File: src/rtl/timer_counter_nbit_pkg.sv
// Shared encodings for the timer: clock selects, waveform mode, flag/mask bit
// positions and prescaler divide constants.
package timer_counter_nbit_pkg;

  typedef enum logic [2:0] {
    CS_STOP     = 3'd0,
    CS_DIV1     = 3'd1,
    CS_DIV8     = 3'd2,
    CS_DIV64    = 3'd3,
    CS_DIV256   = 3'd4,
    CS_DIV1024  = 3'd5,
    CS_EXT_FALL = 3'd6,
    CS_EXT_RISE = 3'd7
  } cs_e;

  typedef enum logic {
    WGM_NORMAL = 1'b0,
    WGM_CTC    = 1'b1
  } wgm_e;

  localparam int TCCR_WGM_BIT = 3;
  localparam int TCCR_FOC_BIT = 7;

  localparam int TIFR_TOV   = 0;
  localparam int TIFR_OCF   = 1;
  localparam int TIMSK_TOIE = 0;
  localparam int TIMSK_OCIE = 1;

  localparam int PS_LOG2_DIV8    = 3;
  localparam int PS_LOG2_DIV64   = 6;
  localparam int PS_LOG2_DIV256  = 8;
  localparam int PS_LOG2_DIV1024 = 10;

  // True when the low lg bits of cnt are all ones.
  function automatic logic ps_hit(input logic [31:0] cnt, input int lg);
    logic [31:0] m;
    m = (32'd1 << lg) - 32'd1;
    return (cnt & m) == m;
  endfunction

endpackage

File: src/rtl/timer_counter_nbit_prescaler.sv
// Free-running prescaler and optional external-pin edge detector producing a
// single-cycle count tick. External clock logic exists only with TIMER_EXT_CLK_EN.
module timer_prescaler
  import timer_counter_nbit_pkg::*;
#(
  parameter int PRESCALE_W = 10
) (
  input  logic clk_i,
  input  logic rst_ni,
  input  logic clr_i,
  input  cs_e  cs_i,
  input  logic t_pin_i,
  output logic tick_o
);

  logic [PRESCALE_W-1:0] cnt_q;
  logic [31:0]           cnt32;
  logic                  ext_rise, ext_fall;

  always_ff @(posedge clk_i or negedge rst_ni) begin
    if (!rst_ni)    cnt_q <= '0;
    else if (clr_i) cnt_q <= '0;
    else            cnt_q <= cnt_q + PRESCALE_W'(1);
  end

  assign cnt32 = 32'(cnt_q);

`ifdef TIMER_EXT_CLK_EN
  // [1:0] two-flop synchroniser, [2] previous synchronised level for edge detect
  logic [2:0] sync_q;

  always_ff @(posedge clk_i or negedge rst_ni) begin
    if (!rst_ni) sync_q <= '0;
    else         sync_q <= {sync_q[1:0], t_pin_i};
  end

  assign ext_rise = sync_q[1] & ~sync_q[2];
  assign ext_fall = ~sync_q[1] & sync_q[2];
`else
  logic unused_t_pin;
  assign unused_t_pin = t_pin_i;
  assign ext_rise     = 1'b0;
  assign ext_fall     = 1'b0;
`endif

  always_comb begin
    tick_o = 1'b0;
    unique case (cs_i)
      CS_STOP:     tick_o = 1'b0;
      CS_DIV1:     tick_o = 1'b1;
      CS_DIV8:     tick_o = ps_hit(cnt32, PS_LOG2_DIV8);
      CS_DIV64:    tick_o = ps_hit(cnt32, PS_LOG2_DIV64);
      CS_DIV256:   tick_o = ps_hit(cnt32, PS_LOG2_DIV256);
      CS_DIV1024:  tick_o = ps_hit(cnt32, PS_LOG2_DIV1024);
      CS_EXT_FALL: tick_o = ext_fall;
      CS_EXT_RISE: tick_o = ext_rise;
      default:     tick_o = 1'b0;
    endcase
  end

endmodule

File: src/rtl/timer_counter_nbit.sv
// N-bit timer/counter with compare, CTC mode, overflow/compare flags and IRQs.
// External pin clocking (CS 6/7) is built only when TIMER_EXT_CLK_EN is defined.
module timer_counter_nbit
  import timer_counter_nbit_pkg::*;
#(
  parameter int WIDTH      = 8,
  parameter int PRESCALE_W = 10
) (
  input  logic             sysClock,
  input  logic             system_reset,
  input  logic [WIDTH-1:0] data_in,
  input  logic             tcnt_we,
  input  logic             tccr_we,
  input  logic             ocr_we,
  input  logic             timsk_we,
  input  logic             tifr_we,
  input  logic             t_pin,
  output logic [WIDTH-1:0] tcnt_out,
  output logic [WIDTH-1:0] ocr_out,
  output logic [7:0]       tccr_out,
  output logic [7:0]       timsk_out,
  output logic [7:0]       tifr_out,
  output logic             irq_ovf,
  output logic             irq_comp
);

  localparam logic [WIDTH-1:0] TCNT_MAX = '1;

  logic [WIDTH-1:0] tcnt_q, tcnt_d, ocr_q;
  logic [6:0]       tccr_q;
  logic [7:0]       timsk_q;
  logic [1:0]       tifr_q, tifr_d, flag_set, flag_clr;
  logic             supp_q, supp_d;
  logic             tick, match;
  cs_e              cs;
  wgm_e             wgm;

  assign cs  = cs_e'(tccr_q[2:0]);
  assign wgm = wgm_e'(tccr_q[TCCR_WGM_BIT]);

  timer_prescaler #(.PRESCALE_W(PRESCALE_W)) u_prescaler (
    .clk_i   (sysClock),
    .rst_ni  (system_reset),
    .clr_i   (tccr_we),
    .cs_i    (cs),
    .t_pin_i (t_pin),
    .tick_o  (tick)
  );

  // supp_q masks the compare on the first tick after a software TCNT load
  assign match = (tcnt_q == ocr_q) && !supp_q;

  always_comb begin
    tcnt_d   = tcnt_q;
    supp_d   = supp_q;
    flag_set = '0;
    flag_clr = '0;
    if (tcnt_we) begin
      tcnt_d = data_in;
      supp_d = 1'b1;
    end else if (tick) begin
      supp_d = 1'b0;
      if (match)              flag_set[TIFR_OCF] = 1'b1;
      if (tcnt_q == TCNT_MAX) flag_set[TIFR_TOV] = 1'b1;
      if (wgm == WGM_CTC && match) tcnt_d = '0;
      else                         tcnt_d = tcnt_q + WIDTH'(1);
    end
    if (tccr_we && data_in[TCCR_FOC_BIT]) flag_set[TIFR_OCF] = 1'b1;
    if (tifr_we) flag_clr = data_in[1:0];
    tifr_d = (tifr_q & ~flag_clr) | flag_set;
  end

  always_ff @(posedge sysClock or negedge system_reset) begin
    if (!system_reset) begin
      tcnt_q  <= '0;
      ocr_q   <= '0;
      tccr_q  <= '0;
      timsk_q <= '0;
      tifr_q  <= '0;
      supp_q  <= 1'b0;
    end else begin
      tcnt_q <= tcnt_d;
      supp_q <= supp_d;
      tifr_q <= tifr_d;
      if (ocr_we)   ocr_q   <= data_in;
      if (tccr_we)  tccr_q  <= data_in[6:0];
      if (timsk_we) timsk_q <= data_in[7:0];
    end
  end

  assign tcnt_out  = tcnt_q;
  assign ocr_out   = ocr_q;
  assign tccr_out  = {1'b0, tccr_q};
  assign timsk_out = timsk_q;
  assign tifr_out  = {6'b0, tifr_q};
  assign irq_ovf   = tifr_q[TIFR_TOV] & timsk_q[TIMSK_TOIE];
  assign irq_comp  = tifr_q[TIFR_OCF] & timsk_q[TIMSK_OCIE];

endmodule

File: config.mk
export PLATFORM = asap7
export DESIGN_NAME = timer_counter_nbit
export DESIGN_NICKNAME = d
export VERILOG_FILES = /design/src/rtl/timer_counter_nbit_pkg.sv /design/src/rtl/timer_counter_nbit_prescaler.sv /design/src/rtl/timer_counter_nbit.sv
export SDC_FILE = /design/constraint.sdc
export NUM_CORES = 1
export LEC_CHECK = 0
export BUFFER_PORTS_ARGS = -buffer_cell BUFx4_ASAP7_75t_R
export CAP_MARGIN = 20
export CORE_ASPECT_RATIO = 0.75
export CORE_MARGIN = 0.5
export CORE_UTILIZATION = 52
export CORNER = BC
export DETAILED_ROUTE_END_ITERATION = 8
export PLACE_DENSITY = 0.84
export REMOVE_ABC_BUFFERS = 1
export SKIP_LAST_GASP = 1
export SYNTH_ARGS = -nofsm -noshare
export SYNTH_HDL_FRONTEND = slang
export SYNTH_SLANG_ARGS = --single-unit
export TNS_END_PERCENT = 20
File: constraint.sdc
# times in ps, capacitances in fF
create_clock -name sysClock -period 480 [get_ports sysClock]
set_input_delay 72 -clock sysClock [delete_from_list [all_inputs] [get_ports sysClock]]
set_output_delay 72 -clock sysClock [all_outputs]
set_load 10 [all_outputs]
# Yosys cells after proc, flatten, opt, wreduce, memory -nomap -nowiden
# Index checks and enable logic that the tools add are counted.
word_totals:
  regBits: 44
  out_inout_bits: 42
  in_bits: 16
op_classes:
  add_sub_neg: 2
  eq_ne: 13
  bitwise: 5
  n_reduce_logical: 7
  muxes: 13
ops:
  columns: ["op", "n"]
  rows:
  - ["$mux 8", 3]
  - ["$eq 8x8->1 const B", 2]
  - ["$eq 3x3->1 const B", 5]
  - ["$add 10x1->10 const B", 1]
  - ["$eq 10x10->1 const B", 1]
  - ["$mux 10", 1]
  - ["$add 8x1->8 const B", 1]
  - ["$eq 8x8->1", 1]
  - ["$eq 3x2->1 const B", 2]
  - ["$eq 6x6->1 const B", 1]
  - ["$mux 2", 3]
  - ["$pmux 1 s6", 1]
  - ["$mux 1", 5]
  - ["$eq 3x1->1 const B", 1]
  - ["$logic_and 1x1->1", 3]
  - ["$logic_not 3->1", 1]
  - ["$reduce_or 3->1", 1]
  - ["$and 1x1->1", 2]
  - ["$and 2x2->2", 1]
  - ["$not 2->2", 1]
  - ["$or 2x2->2", 1]
  - ["$reduce_bool 2->1", 1]
  - ["$logic_not 1->1", 1]

# Longest topological paths before layout
# Gate-level depths: netlist (run 1).
logic_depth:
  depth_word: 7
  ltp_mapped: 6
  ltp_nobuf: 6

# Modules after synthesis
# From an unflattened synthesis (run 1), not the netlist that was laid out.
hier_totals:
  hier_cells: 252
  area_unflattened_um2: 35.342
modules_own_cells:
  columns: ["mod", "area_per_inst_um2", "instances", "cells_each", "seq_area_each_um2"]
  rows:
  - ["timer_counter_nbit", 28.052, 1, 206, 12.889]
  - ["timer_prescaler", 7.290, 1, 46, 3.791]

# Worst setup path before layout (run 1)
# Ideal clock, no wire load.
synth_timing:
  path_kind: "reg2reg"
  startpoint: "register u_prescaler.cnt_q[1]"
  endpoint: "register tcnt_q[5], in the netlist tcnt_out[5]"
  t_required_ps: 465.1
  period_less_slack_ps: 233.7
  path_slack_ps: 246.3
  arrival_time_ps: 218.8
  path_stages_with_launch: 7
  n_path_buf: 0
  setup_ps: 14.9
  cell_sequence: "DFFASRHQNx1 > OR5x1 > OR4x2 > OAI22x1 > AND2x4 > AND5x2 > AO221x2"
synth_via:
  elab_chain_len: 3
synth_lines:
  columns: ["element", "line_no", "text"]
  rows:
  - ["from (decl)", "timer_counter_nbit_prescaler.sv:16", "logic [PRESCALE_W-1:0] cnt_q;"]
  - ["from (signal assigned)", "timer_counter_nbit_prescaler.sv:23", "else cnt_q <= cnt_q + PRESCALE_W'(1);"]
  - ["$eq 10x10->1 (tied with other cells)", "timer_counter_nbit_pkg.sv:38", "return (cnt & m) == m;"]
  - ["$pmux 1 s6 *", "timer_counter_nbit_prescaler.sv:48", "unique case (cs_i)"]
  - ["$reduce_bool 2->1 (no source line) *", null, null]
  - ["to (signal assigned)", "timer_counter_nbit.sv:82", "tcnt_q <= tcnt_d;"]
  - ["to (decl)", "timer_counter_nbit.sv:29", "logic [WIDTH-1:0] tcnt_q, tcnt_d, ocr_q;"]
# Every way passes the cells marked *; elsewhere a longest branch is shown, timed or not.
# A chain may end at the register's enable or synchronous reset.

# Worst setup path after layout (run 1)
layout_timing:
  startpoint: "register u_prescaler.cnt_q[0]"
  endpoint: "register tcnt_q[5], in the netlist tcnt_out[5]"
# The elaborated chain is that of the path after synthesis.

==> results of run 1 <==
area by class of cell:
class	instances	area share
flip-flops and latches	44	0.397
multi-input cells	137	0.338
repair buffers	49	0.119
tie cells	51	0.0532
inverters	39	0.0407
well taps	50	0.0347
clock buffers	6	0.0129
clock inverters	2	0.00417
power by group:
| group | total (mW) | internal (mW) | switching [mW] | leakage, nW |
|---|---|---|---|---|
| combinational | 0.135 | 0.0530 | 0.0818 | 13.6 |
| clock | 0.0747 | 0.0265 | 0.0482 | 0.500 |
| sequential | 0.132 | 0.118 | 0.0138 | 5.01 |
worst paths after layout:
path                                 startpoint                    to  depth (start not counted)
setup / recovery           u_prescaler.cnt_q[0]           tcnt_out[5]                          6
hold / removal                     system_reset  u_prescaler.cnt_q[8]                          1
setup reg to reg           u_prescaler.cnt_q[0]           tcnt_out[5]                          6
hold reg to reg                          supp_q                supp_q                          1
max in group asynchronous          system_reset           tcnt_out[5]                          1
min in group sysClock                    supp_q                supp_q                          1
placed cells by master (no fill, tap or decap):
cell / instances
INVx4: 2
AO221x2: 1
OA211x2: 1
INVx1: 39
AO222x2: 5
AO21x1: 29
XOR2x2: 3
OR3x1: 5
AND4x1: 4
AND3x1: 8
AO221x1: 2
OR4x2: 1
TIELOx1: 7
OAI22x1: 1
NAND2x1: 9
TIEHIx1: 44
OAI21x1: 4
AO22x1: 1
BUFx8: 1
OA21x2: 6
AND5x1: 1
AND2x4: 1
BUFx2: 5
AND2x2: 17
NOR2x1: 23
AO21x2: 1
DFFASRHQNx1: 44
OR4x1: 1
BUFx4: 49
OR2x2: 2
AOI21x1: 1
XNOR2x2: 7
OR5x1: 2
AND5x2: 1
registers in the layout (all words and copies together) (netlist names):
name               cells
u_prescaler.cnt_q     10
tcnt_out               8
tifr_q                 2
ocr_out                8
supp_q                 1
timsk_out              8
tccr_q                 7
cells in the mapped netlist, types with 2 or more instances:
cell type,count
DFFASRHQNx1,44
AND4x1,4
OR3x1,5
AND2x2,17
OR5x1,2
XNOR2x2,7
XOR2x2,3
OA21x2,6
INVx1,39
AND3x1,8
OR2x2,2
BUFx2,13
AO222x2,5
AO21x1,29
NOR2x1,23
AO221x1,2
OAI21x1,4
NAND2x1,9
worst max-delay path: stages, from the launching register on:
cell and delay [ps]:
DFFASRHQNx1 59, OR5x1 45, OR4x2 43, OAI22x1 21
AND2x4 22, AND5x2 29, AO221x2 16
layer usage:
layer	share of wire	wire [microns]
M2	0.38	234
M3	0.45	281
M4	0.13	80
M5	0.043	27
M6	0	0
M7	0	0
cells by family after synthesis:
family	count (synthesis)
buffers and inverters	52
AOI/OAI and AO/OA	52
other	2
DFF	44
xor gates and xnor gates	10
and+or+nand+nor	75
through the flow:
step	instance area, sq um	total power, mW	std cells
floorplan	34.8	0.232	271
global placement	41.2	0.268	370
detailed placement	41.2	0.270	370
CTS	42.0	0.342	378
global route	42.0	0.351	378
finish	42.0	0.341	378
==> metrics, run 1 <==
Final ANT Viol Nets 0; setup_tns 0 ps; Area growth syn-to-layout 24.9%; share of cells above drive strength 1 0.314; WL per Instance about 1.7 microns; clock skew around 4.5 ps; FFs w/ async S/R, synth 1.00; mapped cell area approximately 34 sq um; critical path fanouts, max 10; Clock Path Buffers 2; chip width 10.3 microns; ranking of synthesized cells by area DFFASRHQNx1 (50%), AO21x1 (7.6%), NOR2x1 (6.0%); Static Leak 19.2 nW; pre-CTS WS about 240 ps; Critical Path AT about 280 ps; simple-gate share of the synthesized area 0.209; Peak supply drop between 2000 and 2500 uV; status finished, final reports clean; Final setup viols 0; post_cts resized 0; CTS tree done; area of the multi-input gates approximately 14 sq um; 1st-pass router iterations 4; power per cell area ~8100 nW/um^2; initial core utilization 0.539; GRT M4 Usage 0.0285; total CTS buffers 5; cts hold-fix bufs 0; via-per-instance ratio roughly 6.4; Clock Latency Late Sink 42 ps; vias 2437; register area roughly 17 sq um; clock slew seen by the registers of the worst setup and hold paths ~32 ps; M3 global-route usage 0.186; part of the cycle the worst path needs 0.527; post-synth top area share 0.497; main combinational cell family by area after synthesis simple AND/OR/NAND/NOR gates; H-Tree Depth 2; final hold violation count 0; number of port buffers 49; maximum number of pins on one net before global-route repair 45; adder-cell share of the synthesized area 0; core area 62.3 sq um; CTS Sinks 44; sequential fraction of the synthesis area 0.497; Post-synth top flop DFFASRHQNx1; Final WS setup ~230 ps; Ys Warns 1; Hold WS 37.8 ps; Die H 7.96 microns; Setup crit end kind register; flop2flop setup slack between 200 and 250 ps; WP data required 508 ps; Root Driver BUFx2; critical path class reg -> reg; slew margin rel. 0.699; DRT iter0 DRCs a little over 90; Setup Buffers After CTS 0; Slew Viols, Final 0; XOR/XNOR share of the synthesized area 0.0477; GRT busiest layer M2; RSZ-0062 raised after global routing false; total track usage 0.0998; routability cong. 0.533; first-pass GRT wire length a little over 1000 microns; Compound-Gate Fraction of Synth Area 0.165; filler cell count between 300 and 400; final wirelength around 620 microns; Final min period between 200 and 300 ps; Final Util 0.673; nets roughly 340; Placement Rows 25; vias in the first global route between 2000 and 2500; max_cap viols 0; worst min path class in -> async; Distinct cells, synth 31; Mapped Cells between 200 and 250; Syn Area/Cell around 0.14 sq um; largest area contributor in the netlist DFFASRHQNx1; fmax 3.96 GHz; Critical Path Source Type register; DRC violations left 0; grt ovf 0; Die Area 81.8 sq um; # IOs 58; Yosys reg bits 44; M2 Track Usage GR 0.244; hpwl dp 459 microns; Worst Max-Slew Pin Slew roughly 96 ps; ANT cells 0
No activity file was read; power rests on OpenSTA's default activity.
==> run 2: changes to the inputs <==
Settings changed: ABC_AREA set to 1, CORE_UTILIZATION 52 to 51, PLACE_DENSITY 0.84 to 0.85.
Clock period 480 ps to 210 ps, I/O delays scaled along.
==> metrics, run 2 <==
status finished, final reports clean (unchanged); Worst Max-Slew Pin Slew 84.6 ps (was 96.4 ps); crit-path leading delay family simple AND/OR/NAND/NOR gates (unchanged); Static Leak 22.3 nW (was 19.2 nW); largest area contributor in the netlist DFFASRHQNx1 (unchanged); max reg flops 10 (unchanged); CTS Sinks 44 (unchanged); nets 395 (was 343); area of the multi-input gates 17.6 sq um (was 14.2 sq um); Net Sw Frac 0.435 (was 0.421); Die Area 92.3 sq um (was 81.8 sq um); Die H 8.45 microns (was 7.96 microns); initial core utilization 0.523 (was 0.539); chip width 10.9 microns (was 10.3 microns); Clock Path Buffers 2 (unchanged); top-count cell post-synth DFFASRHQNx1 (unchanged); worst-path cell chain NOR2x2 > AND3x4 > INVx4 > OAI21x1 > OAI21x1 > NAND2x2 > BUFx6f > NOR2x2 > AOI21x1 (was OR5x1 > OR4x2 > OAI22x1 > AND2x4 > AND5x2 > AO221x2); Hold WS 0.317 ps (was 37.8 ps); Setup crit end kind register (unchanged); sequential cell fraction of total power 0.356 (was 0.386); critical path class reg -> reg (unchanged); Ys Warns 1 (unchanged); WP buf/inv 2 (was 0); Int Power 0.487 mW (was 0.198 mW); fmax 4.92 GHz (was 3.96 GHz); Final min period 203 ps (was 253 ps); number of port buffers 49 (unchanged); Clock Latency Late Sink 40 ps (was 42 ps); post-synth top area share 0.442 (was 0.497); Post-synth top flop DFFASRHQNx1 (unchanged); Final WS setup 6.85 ps (was 227 ps); register area 16.7 sq um (unchanged); grt ovf 0 (unchanged); pre-CTS WS 3.54 ps (was 236 ps); Peak supply drop 4280 uV (was 2050 uV); # IOs 58 (unchanged); maximum number of pins on one net before global-route repair 45 (unchanged); WP data required 237 ps (was 508 ps); synth cell count leaders DFFASRHQNx1 (44), NOR2x1 (39), INVx1 (38) (was DFFASRHQNx1 (44), INVx1 (39), AO21x1 (29)); Final setup viols 0 (unchanged); Root Driver BUFx2 (unchanged); first-pass GRT wire length 1140 microns (was 1010 microns); commonest cells after routing, fill and taps aside BUFx4 (49), DFFASRHQNx1 (44), TIEHIx1 (44) (unchanged); final wirelength 667 microns (was 624 microns); hpwl dp 513 microns (was 459 microns); Yosys reg bits 44 (unchanged); clock skew 3.59 ps (was 4.48 ps); Largest stage delay, worst path 54 ps (was 59 ps); vias in the first global route 2498 (was 2212); slew margin rel. 0.736 (was 0.699); part of the cycle the worst path needs 0.967 (was 0.527); clock power share 0.201 (was 0.219); H-Tree Depth 2 (unchanged); power per cell area 18300 nW/um^2 (was 8140 nW/um^2); commonest non-fill, non-tap cell in the layout BUFx4 (unchanged); 1st-pass router iterations 2 (was 4); Gate power share 0.443 (was 0.395); max_cap viols 0 (unchanged); Critical Path AT 230 ps (was 280 ps); routability cong. 0.530 (was 0.533); DRT iter0 DRCs 22 (was 93); final hold violation count 0 (unchanged); cts hold-fix bufs 0 (unchanged); Placement Rows 27 (was 25); WL per Instance 1.54 microns (was 1.65 microns); Psw 0.374 mW (was 0.144 mW); register with the most flip-flops u_prescaler.cnt_q (unchanged); worst min path class in -> async (unchanged); clock slew seen by the registers of the worst setup and hold paths 28 ps (was 32 ps); Finished Cell Area 47.0 sq um (was 42.0 sq um); Mapped Cells 277 (was 235); total track usage 0.0974 (was 0.0998); via-per-instance ratio 5.98 (was 6.45); Final ANT Viol Nets 0 (unchanged); filler cell count 400 (was 354); FFs w/ async S/R, synth 1.00 (unchanged); total CTS buffers 5 (unchanged); Area growth syn-to-layout 24.8% (was 24.9%); share of cells above drive strength 1 0.282 (was 0.314); vias 2588 (was 2437); ranking of synthesized cells by area DFFASRHQNx1 (44%), NOR2x1 (9.0%), AOI21x1 (7.7%) (was DFFASRHQNx1 (50%), AO21x1 (7.6%), NOR2x1 (6.0%)); ANT cells 0 (unchanged); Post-DP Area 45.8 sq um (was 41.2 sq um); Distinct cells, synth 26 (was 31); Critical Path Source Type register (unchanged); sequential fraction of the synthesis area 0.442 (was 0.497); setup_tns 0 ps (unchanged); Final Util 0.653 (was 0.673); CTS tree done (unchanged); core area 72.0 sq um (was 62.3 sq um); Crit-path slowest cell DFFASRHQNx1 (unchanged); critical path fanouts, max 7 (was 10); DRC violations left 0 (unchanged); RSZ-0062 raised after global routing true (was false); Slew Viols, Final 0 (unchanged); mapped cell area 37.7 sq um (was 33.6 sq um); Syn Area/Cell 0.136 sq um (was 0.143 sq um)
[run 2: per-layer routing]
metal | wire length (microns) | track usage
M7 | 0 | 0
M6 | 0 | 0
M5 | 20 | 0.0258
M4 | 72 | 0.0293
M3 | 310 | 0.184
M2 | 264 | 0.238
[run 2: final timing paths]
| kind | start | end | slack, ps | cells after the start |
|---|---|---|---|---|
| max | u_prescaler.cnt_q[1] | tcnt_out[1] | 7 | 9 |
| min | system_reset | timsk_out[0] | 0.3 | 1 |
| max reg2reg | u_prescaler.cnt_q[1] | tcnt_out[1] | 7 | 9 |
| min reg2reg | u_prescaler.cnt_q[9] | u_prescaler.cnt_q[9] | 48 | 1 |
| max in group asynchronous | system_reset | ocr_out[6] | 186 | 1 |
| min in group sysClock | data_in[4] | tccr_q[4] | 8 | 2 |
[run 2: cell families after synthesis]
logic type,share of synthesized area
AO/OA/AOI/OAI,0.177
XOR/XNOR,0.0383
buffers and inverters,0.0878
flip-flops,0.442
other,0.00232
AND/OR/NAND/NOR,0.253
[run 2: final cells by class]
cell class | count | share of cell area
repair buffers | 61 | 0.131
multi-input cells | 172 | 0.375
well taps | 54 | 0.0335
inverters | 44 | 0.0437
tie cells | 51 | 0.0474
clock buffers | 7 | 0.0152
flip-flops and latches | 44 | 0.355
[run 2: what timing repair did]
| action | in CTS | in global routing |
|---|---|---|
| endpoints found under the setup margin | 1 | 6 |
| setup buffers | 1 | 4 |
| pin swaps | 0 | 3 |
| resized for setup | 0 | 2 |
[run 2: power groups by stage]
stage	Clock, mW	Sequential [mW]	Combinational (mW)
floorplan	0	0.311	0.280
detailed placement	0	0.314	0.377
global route	0.183	0.309	0.394
global placement	0	0.313	0.374
finish	0.173	0.307	0.382
CTS	0.173	0.307	0.378
[run 2: stage by stage]
stage	total power, mW	instances
3_5_place_dp	0.691	421
4_1_cts	0.858	429
6_report	0.861	433
3_3_place_gp	0.687	421
2_1_floorplan	0.592	311
5_1_grt	0.886	433
[run 2: worst reg2reg max path, stage by stage (launching register included)]
cell and delay [ps]:
DFFASRHQNx1 54, NOR2x2 17, AND3x4 24, INVx4 5
OAI21x1 12, OAI21x1 16, NAND2x2 22, BUFx6f 21
NOR2x2 8, AOI21x1 11
==> run 3: changes to the inputs <==
Settings changed: CORE_UTILIZATION 51 to 52, PLACE_DENSITY 0.85 to 0.83.
Clock period 210 ps to 230 ps, I/O delays scaled along.
==> metrics, run 3 (same netlist as run 2, synthesis figures left out) <==
setup_tns 0 ps (unchanged); Setup Buffers After CTS 0 (was 1); clock skew 4.43 ps (was 3.59 ps); total track usage 0.0940 (was 0.0974); Final WS setup 15.3 ps (was 6.85 ps); r2r endpoint tcnt_out[0] (was tcnt_out[1]); Critical Path AT 242 ps (was 230 ps); beginning of the critical path u_prescaler.cnt_q[2] (was u_prescaler.cnt_q[1]); first-pass GRT wire length 1100 microns (was 1140 microns); commonest cells after routing, fill and taps aside BUFx4 (49), DFFASRHQNx1 (44), TIEHIx1 (44) (unchanged); via-per-instance ratio 6.07 (was 5.98); most used cell, CP OAI21x1; clock slew seen by the registers of the worst setup and hold paths 29 ps (was 28 ps); Int Power 0.441 mW (was 0.487 mW); clock power share 0.210 (was 0.201); DRT iter0 DRCs 43 (was 22); Final min period 215 ps (was 203 ps); # IOs 58 (unchanged); pre-CTS WS 21.0 ps (was 3.54 ps); max reg flops 10 (unchanged); cts hold-fix bufs 0 (unchanged); WP data required 257 ps (was 237 ps); power per cell area 17000 nW/um^2 (was 18300 nW/um^2); Worst Max-Slew Pin Slew 86.3 ps (was 84.6 ps); total CTS buffers 5 (unchanged); ANT cells 0 (unchanged); filler cell count 398 (was 400); WL per Instance 1.54 microns (about the same); Post-DP Area 45.4 sq um (was 45.8 sq um); CTS Sinks 44 (unchanged); critical path fanouts, max 8 (was 7); chip width 10.8 microns (was 10.9 microns); RSZ-0062 raised after global routing false (was true); Crit-path slowest cell DFFASRHQNx1 (unchanged); Slew Viols, Final 0 (unchanged); Net Sw Frac 0.438 (was 0.435); r2r startpoint u_prescaler.cnt_q[2] (was u_prescaler.cnt_q[1]); Final ANT Viol Nets 0 (unchanged); placed cells 416 (was 421); final cell count without fillers 424 (was 433); Largest stage delay, worst path 58 ps (was 54 ps); initial core utilization 0.529 (was 0.523); nets 385 (was 395); Final Util 0.648 (was 0.653); vias in the first global route 2434 (was 2498); Critical Path Source Type register (unchanged); vias 2574 (was 2588); routability cong. 0.550 (was 0.530); Peak supply drop 5190 uV (was 4280 uV); register area 16.7 sq um (unchanged); hpwl dp 502 microns (was 513 microns); critical path class reg -> reg (unchanged); DRC violations left 0 (unchanged); status finished, final reports clean (unchanged); Setup crit end kind register (unchanged); Static Leak 21.1 nW (was 22.3 nW); area of the multi-input gates 17.6 sq um (unchanged); final hold violation count 0 (unchanged); Clock Latency Late Sink 41 ps (was 40 ps); Die Area 90.7 sq um (was 92.3 sq um); post_cts resized 0 (unchanged); grt ovf 0 (unchanged); number of port buffers 49 (unchanged); sequential cell fraction of total power 0.359 (was 0.356); fmax 4.66 GHz (was 4.92 GHz); Psw 0.344 mW (was 0.374 mW); worst min path class in -> async (unchanged); part of the cycle the worst path needs 0.934 (was 0.967); critical path endpoint tcnt_out[0] (was tcnt_out[1]); flop2flop setup slack 15 ps (was 7 ps); Die H 8.37 microns (was 8.45 microns); H-Tree Depth 2 (unchanged); Final setup viols 0 (unchanged); total chip power 0.785 mW (was 0.861 mW); Area growth syn-to-layout 22.4% (was 24.8%); slew margin rel. 0.730 (was 0.736); maximum number of pins on one net before global-route repair 45 (unchanged); Root Driver BUFx2 (unchanged); FF-to-FF path depth 9 (unchanged); max_cap viols 0 (unchanged); register with the most flip-flops u_prescaler.cnt_q (unchanged); Clock Path Buffers 2 (unchanged); 1st-pass router iterations 2 (unchanged); worst-path cell chain NOR2x2 > AND3x4 > INVx2 > OAI21x1 > OAI21x1 > NAND2x2 > BUFx6f > NOR2x1 > AOI21x1 (was NOR2x2 > AND3x4 > INVx4 > OAI21x1 > OAI21x1 > NAND2x2 > BUFx6f > NOR2x2 > AOI21x1); CTS tree done (unchanged); share of cells above drive strength 1 0.265 (was 0.282); final wirelength 653 microns (was 667 microns); Gate power share 0.431 (was 0.443); commonest non-fill, non-tap cell in the layout BUFx4 (unchanged); Hold WS 2.79 ps (was 0.317 ps); Finished Cell Area 46.2 sq um (was 47.0 sq um); core area 71.3 sq um (was 72.0 sq um); Placement Rows 27 (unchanged)
## run 3: changes by cell type in the layout (fill, tap and decap cells not counted)
cell / previous run / this run
BUFx3: 10 / 1
BUFx6f: 2 / 1
INVx2: 4 / 5
INVx3: 1 / 2
INVx4: 1 / 0
## run 3: routing by layer
layer  up-vias  wire length [microns]  track usage
M1         983                      -            -
M2        1405                    261        0.229
M3         156                    311        0.176
M4          30                     63       0.0296
M5           0                     18       0.0259
M6           0                      0            0
M7           -                      0            0
## run 3: area by class of cell
class / instances / area share
inverters: 44 / 0.0439
multi-input cells: 172 / 0.382
well taps: 54 / 0.0341
clock inverters: 1 / 0.00158
clock buffers: 7 / 0.0155
tie cells: 51 / 0.0483
flip-flops and latches: 44 / 0.361
repair buffers: 51 / 0.113
## run 3: power groups by stage
stage	Combinational [mW]	Clock, mW	Sequential (mW)
2_1_floorplan	0.256	0	0.284
3_3_place_gp	0.336	0	0.288
3_5_place_dp	0.339	0	0.289
4_1_cts	0.339	0.167	0.282
5_1_grt	0.349	0.174	0.284
6_report	0.338	0.165	0.282
## run 3: how the worst min path moves through the flow
stage / cells past startpoint / from / to
2_1_floorplan: 0 / system_reset / ocr_out[0]
3_3_place_gp: 1 / u_prescaler.cnt_q[9] / u_prescaler.cnt_q[9]
3_5_place_dp: 1 / u_prescaler.cnt_q[9] / u_prescaler.cnt_q[9]
4_1_cts: 1 / system_reset / ocr_out[0]
5_1_grt: 1 / system_reset / timsk_out[0]
6_report: 1 / system_reset / timsk_out[0]
## run 3: critical path, delay by kind of cell (launching register included)
family | cells | cell delay [ps]
AO/OA/AOI/OAI | 3 | 39
flip-flops | 1 | 58
AND/OR/NAND/NOR | 4 | 71
buffers and inverters | 2 | 31
